**src/rtl/pla_sop_pkg.sv**
```systemverilog
// Shared encodings and cfg_wdata field layout for the pipelined SOP evaluator.
// Cube word layout, MSB first: {valid, care[N_IN], val[N_IN], omask[N_OUT]}.
package pla_sop_pkg;

  localparam logic [1:0] StCfg   = 2'b00;
  localparam logic [1:0] StRun   = 2'b01;
  localparam logic [1:0] StDrain = 2'b10;

  localparam int unsigned OmaskLsb = 0;

  function automatic int unsigned cube_width(input int unsigned n_in, input int unsigned n_out);
    return 2 * n_in + n_out + 1;
  endfunction

  function automatic int unsigned val_lsb(input int unsigned n_out);
    return n_out;
  endfunction

  function automatic int unsigned care_lsb(input int unsigned n_in, input int unsigned n_out);
    return n_out + n_in;
  endfunction

  function automatic int unsigned valid_pos(input int unsigned n_in, input int unsigned n_out);
    return 2 * n_in + n_out;
  endfunction

endpackage

```
**src/rtl/pla_cube_match.sv**
```systemverilog
// Combinational single-cube matcher; a cleared care bit is a don't-care.
module pla_cube_match #(
  parameter int unsigned N_IN = 14
) (
  input  logic [N_IN-1:0] x,
  input  logic [N_IN-1:0] care,
  input  logic [N_IN-1:0] val,
  input  logic            valid,
  output logic            match
);

  assign match = valid && (((x ^ val) & care) == '0);

endmodule

```
**src/rtl/pla_sop_eval_pipe.sv**
```systemverilog
// Two-stage sum-of-products evaluator with a run-time programmable cube table
// and a CFG/RUN/DRAIN controller that keeps table writes away from live vectors.
module pla_sop_eval_pipe
  import pla_sop_pkg::*;
#(
  parameter int unsigned N_IN    = 14,
  parameter int unsigned N_OUT   = 1,
  parameter int unsigned N_CUBES = 16
) (
  input  logic                         clk,
  input  logic                         rst_n,
  input  logic                         cfg_we,
  input  logic [$clog2(N_CUBES)-1:0]   cfg_addr,
  input  logic [2*N_IN+N_OUT:0]        cfg_wdata,
  input  logic                         cfg_commit,
  input  logic                         cfg_unlock,
  output logic [1:0]                   cfg_state,
  input  logic                         in_valid,
  output logic                         in_ready,
  input  logic [N_IN-1:0]              in_x,
  output logic                         out_valid,
  input  logic                         out_ready,
  output logic [N_OUT-1:0]             out_y,
  output logic [$clog2(N_CUBES+1)-1:0] out_hits
);

  localparam int unsigned HitsW    = $clog2(N_CUBES + 1);
  localparam int unsigned CubeW    = cube_width(N_IN, N_OUT);
  localparam int unsigned ValLsb   = val_lsb(N_OUT);
  localparam int unsigned CareLsb  = care_lsb(N_IN, N_OUT);
  localparam int unsigned ValidPos = valid_pos(N_IN, N_OUT);

  logic [1:0] state_q, state_d;

  logic [N_CUBES-1:0] tv_q;
  logic [N_IN-1:0]    tcare_q [N_CUBES];
  logic [N_IN-1:0]    tval_q  [N_CUBES];
  logic [N_OUT-1:0]   tomask_q[N_CUBES];

  logic               s1_valid_q;
  logic [N_IN-1:0]    s1_x_q;
  logic [N_CUBES-1:0] s1_match_q;
  logic               s2_valid_q;

  logic [N_CUBES-1:0] match;
  logic [N_OUT-1:0]   y_d;
  logic [HitsW-1:0]   hits_d;
  logic               cfg_wr, s2_ready, s1_adv, in_fire;

  assign cfg_wr   = (state_q == StCfg) && cfg_we;
  assign s2_ready = !s2_valid_q || out_ready;
  assign s1_adv   = s1_valid_q && s2_ready;
  assign in_ready = (state_q == StRun) && (!s1_valid_q || s2_ready);
  assign in_fire  = in_valid && in_ready;

  assign cfg_state = state_q;
  assign out_valid = s2_valid_q;

  always_comb begin
    state_d = state_q;
    case (state_q)
      StCfg:   if (cfg_commit) state_d = StRun;
      StRun:   if (cfg_unlock) state_d = StDrain;
      // Leave once the pipeline is empty after this edge, final consumption included.
      StDrain: if (!s1_valid_q && (!s2_valid_q || out_ready)) state_d = StCfg;
      default: state_d = StCfg;
    endcase
  end

  always_ff @(posedge clk or negedge rst_n) begin
    if (!rst_n) begin
      state_q <= StCfg;
      tv_q    <= '0;
    end else begin
      state_q <= state_d;
      if (cfg_wr) tv_q[cfg_addr] <= cfg_wdata[ValidPos];
    end
  end

  always_ff @(posedge clk) begin
    if (cfg_wr) begin
      tcare_q[cfg_addr]  <= cfg_wdata[CareLsb +: N_IN];
      tval_q[cfg_addr]   <= cfg_wdata[ValLsb +: N_IN];
      tomask_q[cfg_addr] <= cfg_wdata[OmaskLsb +: N_OUT];
    end
  end

  for (genvar i = 0; i < N_CUBES; i++) begin : g_cube
    pla_cube_match #(
      .N_IN(N_IN)
    ) u_match (
      .x    (in_x),
      .care (tcare_q[i]),
      .val  (tval_q[i]),
      .valid(tv_q[i]),
      .match(match[i])
    );
  end

  // Stage 1: vector and match vector captured on the input handshake.
  always_ff @(posedge clk or negedge rst_n) begin
    if (!rst_n) begin
      s1_valid_q <= 1'b0;
    end else if (in_fire) begin
      s1_valid_q <= 1'b1;
    end else if (s1_adv) begin
      s1_valid_q <= 1'b0;
    end
  end

  always_ff @(posedge clk) begin
    if (in_fire) begin
      s1_x_q     <= in_x;
      s1_match_q <= match;
    end
  end

  always_comb begin
    y_d    = '0;
    hits_d = '0;
    for (int unsigned i = 0; i < N_CUBES; i++) begin
      if (s1_match_q[i]) begin
        y_d    = y_d | tomask_q[i];
        hits_d = hits_d + HitsW'(1);
      end
    end
  end

  // Stage 2: results only load on advance, so they hold during a stall.
  always_ff @(posedge clk or negedge rst_n) begin
    if (!rst_n) begin
      s2_valid_q <= 1'b0;
      out_y      <= '0;
      out_hits   <= '0;
    end else begin
      s2_valid_q <= s1_adv || (s2_valid_q && !out_ready);
      if (s1_adv) begin
        out_y    <= y_d;
        out_hits <= hits_d;
      end
    end
  end

  // A stalled stage-1 entry must never be overwritten.
  a_s1_hold: assert property (@(posedge clk) disable iff (!rst_n)
    s1_valid_q && !s1_adv |=> $stable(s1_x_q) && $stable(s1_match_q));

  if (CubeW != 2 * N_IN + N_OUT + 1) begin : g_bad_width
    $error("cube word width mismatch");
  end

endmodule

```
**config.mk**
```make
export PLATFORM = asap7
export DESIGN_NAME = pla_sop_eval_pipe
export DESIGN_NICKNAME = d
export VERILOG_FILES = /design/src/rtl/pla_sop_pkg.sv /design/src/rtl/pla_cube_match.sv /design/src/rtl/pla_sop_eval_pipe.sv
export SDC_FILE = /design/constraint.sdc
export NUM_CORES = 1
export LEC_CHECK = 0
export ABC_AREA = 1
export BUFFER_PORTS_ARGS = -buffer_cell BUFx2_ASAP7_75t_R
export CORE_ASPECT_RATIO = 1.25
export CORE_UTILIZATION = 56
export CORNER = BC
export DETAILED_ROUTE_END_ITERATION = 10
export GPL_TIMING_DRIVEN = 0
export PLACE_DENSITY = 0.82
export REMOVE_ABC_BUFFERS = 1
export SLEW_MARGIN = 20
export SYNTH_ARGS = -nofsm -noshare
export SYNTH_HDL_FRONTEND = slang
export SYNTH_SLANG_ARGS = --single-unit
```
**constraint.sdc**
```tcl
# times in ps, capacitances in fF
create_clock -name clk -period 550 [get_ports clk]
set_input_delay 82.5 -clock clk [delete_from_list [all_inputs] [get_ports clk]]
set_output_delay 82.5 -clock clk [all_outputs]
set_load 2 [all_outputs]
```
==> results of run 1 <==
[path summary, 6_finish.rpt]
check                               from            end  slack (ps)  depth (start not counted)
max                        s1_match_q[1]    out_hits[3]          17                         17
min                        cfg_wdata[11]  tval_q[1][10]          20                          2
max reg2reg                s1_match_q[1]    out_hits[3]          17                         17
min reg2reg                  out_hits[4]    out_hits[4]          40                          1
max in group asynchronous          rst_n        tv_q[7]         502                          1
min in group asynchronous          rst_n     s1_valid_q          21                          1
[cell type report]
type,instances,area [sq um]
Clock buffer,40,10.8
Clock inverter,5,0.437
Multi-Input combinational cell,1597,153
Sequential cell,506,150
Timing Repair Buffer,100,15.2
Tie cell,26,1.14
Inverter,375,16.5
Fill cell,2807,233
Tap cell,200,5.83
[metrics by stage]
step / hold WS [ps] / utilization [%] / setup WS, ps
final: 20.3 / 60.2 / 16.6
after floorplan: 37.9 / - / 17.3
after global placement: 39.2 / 56.3 / -7.88
after detailed placement: 39.5 / 58.2 / -13.7
after CTS: 17.6 / 60.1 / 11.4
after global routing: 17.6 / 60.2 / -0.863
[power groups by stage]
stage / clock (uW) / combinational (uW) / sequential (uW)
after floorplan: 0 / 1940 / 3030
after global routing: 1070 / 2340 / 3060
after global placement: 0 / 2170 / 3060
after CTS: 1040 / 2230 / 3030
final: 1040 / 2250 / 3030
after detailed placement: 0 / 2200 / 3080
[sequential cells by signal, summed over array words and instances (netlist names)]
name	count
out_hits	5
tv_q	16
tval_q	224
s1_match_q	16
out_valid	1
cfg_state	2
out_y	1
tomask_q	16
tcare_q	224
s1_valid_q	1
[worst max-delay path, cell delays in order (launching register included)]
cell      delay (ps)
DFFHQNx1          46
XOR2x2            30
XOR2x2            25
FAx1              45
FAx1              53
FAx1              51
BUFx3             21
XNOR2x1           19
NAND2x2           16
NAND2x2           13
FAx1              40
INVx1             21
FAx1              43
AND2x2            24
AND2x2            17
OAI21x1           15
XOR2x1            21
AOI21x1            9
[cell usage after synthesis (2+ instances only)]
master,instances,area share (%)
INVx1,372,4.9
AND4x1,9,0.28
DFFHQNx1,480,42
OR4x1,6,0.19
BUFx2,170,3.7
NAND2x1,233,6.2
AND5x1,22,0.78
AO21x1,594,16
AO32x1,12,0.42
OA21x2,243,7.5
OR5x1,8,0.28
MAJx2,2,0.079
AO22x1,12,0.48
XOR2x1,3,0.16
OAI22x1,5,0.22
AND3x1,25,0.66
AOI22x1,7,0.31
INVx2,2,0.035
XNOR2x2,35,1.7
XNOR2x1,2,0.11
NAND2x2,4,0.18
AND2x2,7,0.19
OAI21x1,10,0.35
NOR2x1,310,8.2
OA211x2,8,0.28
XOR2x2,10,0.48
DFFASRHQNx1,26,3.0
FAx1,7,0.43
AOI21x1,17,0.60
[repair_timing]
| action | 4_1_cts | 5_1_grt |
|---|---|---|
| setup endpoints to repair | 3 | 1 |
| pin swaps | 1 | 3 |
| resized for setup | 0 | 0 |
| setup buffers | 2 | 2 |
[cells by family (layout without fill, tap and decap cells)]
| logic type | count (synthesis) | count (layout) | share of synthesized area, % |
|---|---|---|---|
| and+or+nand+nor | 628 | 628 | 17.0 |
| other | 1 | 26 | 0.0132 |
| DFF | 506 | 506 | 45.3 |
| buffers and inverters | 545 | 520 | 8.73 |
| adders and majority gates | 9 | 9 | 0.511 |
| xor gates and xnor gates | 50 | 50 | 2.45 |
| AOI/OAI and AO/OA | 910 | 910 | 26.0 |
[per-layer routing]
| layer | part of all wire (%) | routed length (um) |
|---|---|---|
| M5 | 1.8 | 125 |
| M3 | 54 | 3800 |
| M2 | 34 | 2390 |
| M4 | 9.8 | 687 |
| M7 | 0 | 0 |
| M6 | 0.014 | 1 |
==> flow_metrics.tcl, run 1 <==
set metrics [dict create \
    synth_ff_type "DFFHQNx1" \
    worstSetupStartpointType "flop" \
    clk_latency_ps 78 \
    fin_crit_sh_pct 97.0 \
    synth.distinct_cells 37 \
    ys_seq_elements 506 \
    cts.sinks 506 \
    critPathKind "reg2reg" \
    tightestPinTransition_ps 176 \
    timing.final.crit_period_ps 533 \
    grtUsageTotal_pct 11.9 \
    layoutNonFillerInstCount 2849 \
    grt_max_degree 33 \
    mostFrequentLayoutCells "594 x AO21x1, 480 x DFFHQNx1, 373 x INVx1" \
    ys_async_sr_fraction_pct 5.14 \
    fin_nets 2693 \
    cts.hold.buffers_added 0 \
    cts.path.max_buffers 3 \
    p_leak_uw 0.221 \
    synth_seq_area_share_pct 45.3 \
    tritoncts "built" \
    irDropWorstVdd_mv 8.94 \
    use_m4_pct 1.57 \
    setup_viol 0 \
    swShare_pct 29.4 \
    use_m3_pct 27.4 \
    viasPerCell 7.68 \
    fin_area_sq_um 353 \
    drtAntennaViolNets 0 \
    core-area_sq_um 586 \
    dieArea_sq_um 693 \
    drv_cap 0 \
    grt_pass1_vias 20100 \
    combPwrFrac_pct 35.6 \
    cts-buffers-inserted 25 \
    dpl.cell_count 2800 \
    power.density_nw_per_um2 17900 \
    internal-power_uw 4460 \
    cp.arrival_ps 591 \
    diodes 0 \
    syn_inst 2649 \
    cts-root-buf "BUFx8" \
    place.gp.congestion 0.573 \
    clock_skew_ps 9.31 \
    drtIter0Drc 472 \
    cp-end-kind "flop" \
    dr.pass1.iters 4 \
    io_buffers 64 \
    m2_usage_pct 26.6 \
    final_common_cell "AO21x1" \
    hold_viol_final 0 \
    ys_warn_count 1 \
    io_pins 65 \
    busiest_layer "M3" \
    seq_power_share_pct 47.9 \
    drive_above_1_share_pct 17.9 \
    cp_max_fo 3 \
    wl_per_cell_um 2.46 \
    power_uw 6320 \
    die_w_um 23.7 \
    flow.area_growth_from_synthesis_pct 6.61 \
    syn_avg_cell_area_sq_um 0.125 \
    drcViolationCount 0 \
    routed-via-count 21900 \
    maxSlewViolCount 0 \
    num_rows 100 \
    routed_wl_um 7000 \
    grt_pass1_wl_um 10600 \
    grt_overflow 0 \
    outcome "finished, final reports clean" \
    die_y_um 29.2 \
    synthesis.area_sq_um 331 \
    hp-class "in2reg" \
    maxSlewHeadroom_pct 45.0 \
    start_util_pct 56.4 \
    max_freq_mhz 1870 \
    finalSetupTns_ps 0 \
    placed_area_sq_um 341 \
    required_ps 607 \
    dp_hpwl_um 5020 \
    cts.htree.levels 1 \
    switching_power_uw 1860 \
    pwr-share-clk_pct 16.5 \
    path_clk_slew_ps 17 \
]
No activity file was read; power rests on OpenSTA's default activity.
==> inputs of run 2 (changes only) <==
- CORE_UTILIZATION: 56 -> 58
- CTS_BUF_LIST: unset -> BUFx4_ASAP7_75t_R
- PLACE_DENSITY: 0.82 -> 0.84
==> run 2 against run 1 <==
Effect of this change:
- critical path depth is 2 higher
- fmax is 0.29% higher
- clock skew is 3.8 ps lower
- critical endpoint unchanged
- critical path type unchanged
- final cell count is 3.0% higher
- worst hold slack worse by 4.5 ps
==> flow_metrics.tcl, run 2 (synthesis results as in run 1) <==
set metrics [dict create \
    outcome "finished, final reports clean" \
    cts.hold.buffers_added 0 \
    final_common_cell "AO21x1" \
    setup_viol 0 \
    drv_cap 0 \
    path_common_cell "FAx1" \
    num_rows 98 \
    core-area_sq_um 564 \
    grt_pass1_wl_um 10600 \
    required_ps 611 \
    clk_latency_ps 79 \
    maxSlewViolCount 0 \
    largestRegisters "tcare_q: 224 flops, tval_q: 224 flops" \
    drcViolationCount 0 \
    drtIter0Drc 487 \
    critical_path_buf_inv_count 3 \
    grt_max_degree 33 \
    route.m4.wl_um 748 \
    io_pins 65 \
    cp.arrival_ps 593 \
    power_uw 6270 \
    routed_wl_um 7020 \
    cts.htree.levels 3 \
    grt_pass1_vias 20800 \
    hp-class "in2async" \
    clock_skew_ps 5.47 \
    multi_input_area_sq_um 153 \
    p_leak_uw 0.218 \
    dr_wl_m3_um 3750 \
    timing.final.crit_period_ps 532 \
    start_util_pct 58.6 \
    mostFrequentLayoutCells "594 x AO21x1, 480 x DFFHQNx1, 372 x INVx1" \
    regArea_sq_um 150 \
    cts.sinks 506 \
    hold_viol_final 0 \
    irDropWorstVdd_mv 6.93 \
    whs_ps 15.8 \
    cp_max_fo 3 \
    max_freq_mhz 1880 \
    grtUsageTotal_pct 12.5 \
    tritoncts "built" \
    dpl.cell_count 2795 \
    path_clk_slew_ps 14 \
    critPathKind "reg2reg" \
    worstSetupStartpointType "flop" \
    dieArea_sq_um 670 \
    layoutNonFillerInstCount 2935 \
    rsz0062_at_grt "false" \
    place.gp.congestion 0.592 \
    nFillCells 2714 \
    max_stage_delay_ps 50 \
    tightestPinTransition_ps 174 \
    fin_crit_sh_pct 96.7 \
    cp-end-kind "flop" \
    cts-buffers-inserted 84 \
    cts.path.max_buffers 3 \
    die_y_um 28.7 \
    viasPerCell 7.57 \
    cts-root-buf "BUFx4" \
    die_w_um 23.4 \
    routed-via-count 22200 \
    final_util_pct 62.7 \
    dp_hpwl_um 5000 \
    drtAntennaViolNets 0 \
    path_delay_family "adder cells" \
    cts_resized 0 \
    worstPathCellList "XOR2x2, XOR2x2, FAx1, FAx1, FAx1, BUFx3, XNOR2x1, NAND2x2, NAND2x2, FAx1, INVx1, NOR2x1, AND2x2, INVx1, OAI21x1, AOI21x1, OAI21x1, XOR2x1, AOI21x1" \
    critPathSlowestCell "FAx1" \
    diodes 0 \
    grt_overflow 0 \
    fin_nets 2750 \
    wl_per_cell_um 2.39 \
    io_buffers 64 \
    wl_m2_um 2320 \
    maxSlewHeadroom_pct 45.8 \
    drive_above_1_share_pct 20.7 \
    flow.area_growth_from_synthesis_pct 6.97 \
    power.density_nw_per_um2 17700 \
    dr.pass1.iters 4 \
]
## run 2: what timing repair did
action,in CTS,in global routing
setup endpoints to repair,1,1
setup buffers,1,2
cloned,0,0
pin swaps,1,4
endpoints found under the hold margin,0,0
## run 2: layer usage
metal	share of wire, %	up-vias	GRT usage (%)
M2	33	12200	27.2
M3	53	1241	28.2
M5	2.8	0	3.17
M4	11	152	2.00
M7	0	-	0
M6	0	0	0
M1	-	8601	-
## run 2: final timing paths
path	start	endpoint	slack (ps)	depth (start not counted)
worst max-delay path	s1_match_q[1]	out_hits[3]	18	19
worst min register to register	out_y	out_y	41	1
worst max register to register	s1_match_q[1]	out_hits[3]	18	19
min in group clk	cfg_unlock	cfg_state[1]	17	2
max in group asynchronous	rst_n	tv_q[11]	506	1
worst min-delay path	rst_n	cfg_state[1]	16	1
## run 2: per-stage QoR
stage	setup slack (ps)	TNS [ps]	cell area (sq um)
2_1_floorplan	17.3	0	319
6_report	18.2	0	354
3_3_place_gp	-5.24	-5.24	330
3_5_place_dp	-9.32	-9.32	341
4_1_cts	16.6	0	354
5_1_grt	1.78	0	354
## run 2: cell type report
type	instances	share of cell area, %
inverters	375	4.66
flip-flops and latches	506	42.3
clock inverters	24	0.400
well taps	196	1.62
repair buffers	98	4.17
clock buffers	113	3.26
multi-input cells	1597	43.2
tie cells	26	0.321
## run 2: report_power, final
| group | internal, uW | leakage [uW] | switching (uW) |
|---|---|---|---|
| sequential | 2630 | 0.0758 | 400 |
| combinational | 1270 | 0.133 | 970 |
| clock | 497 | 0.00940 | 503 |
| total | 4400 | 0.218 | 1870 |
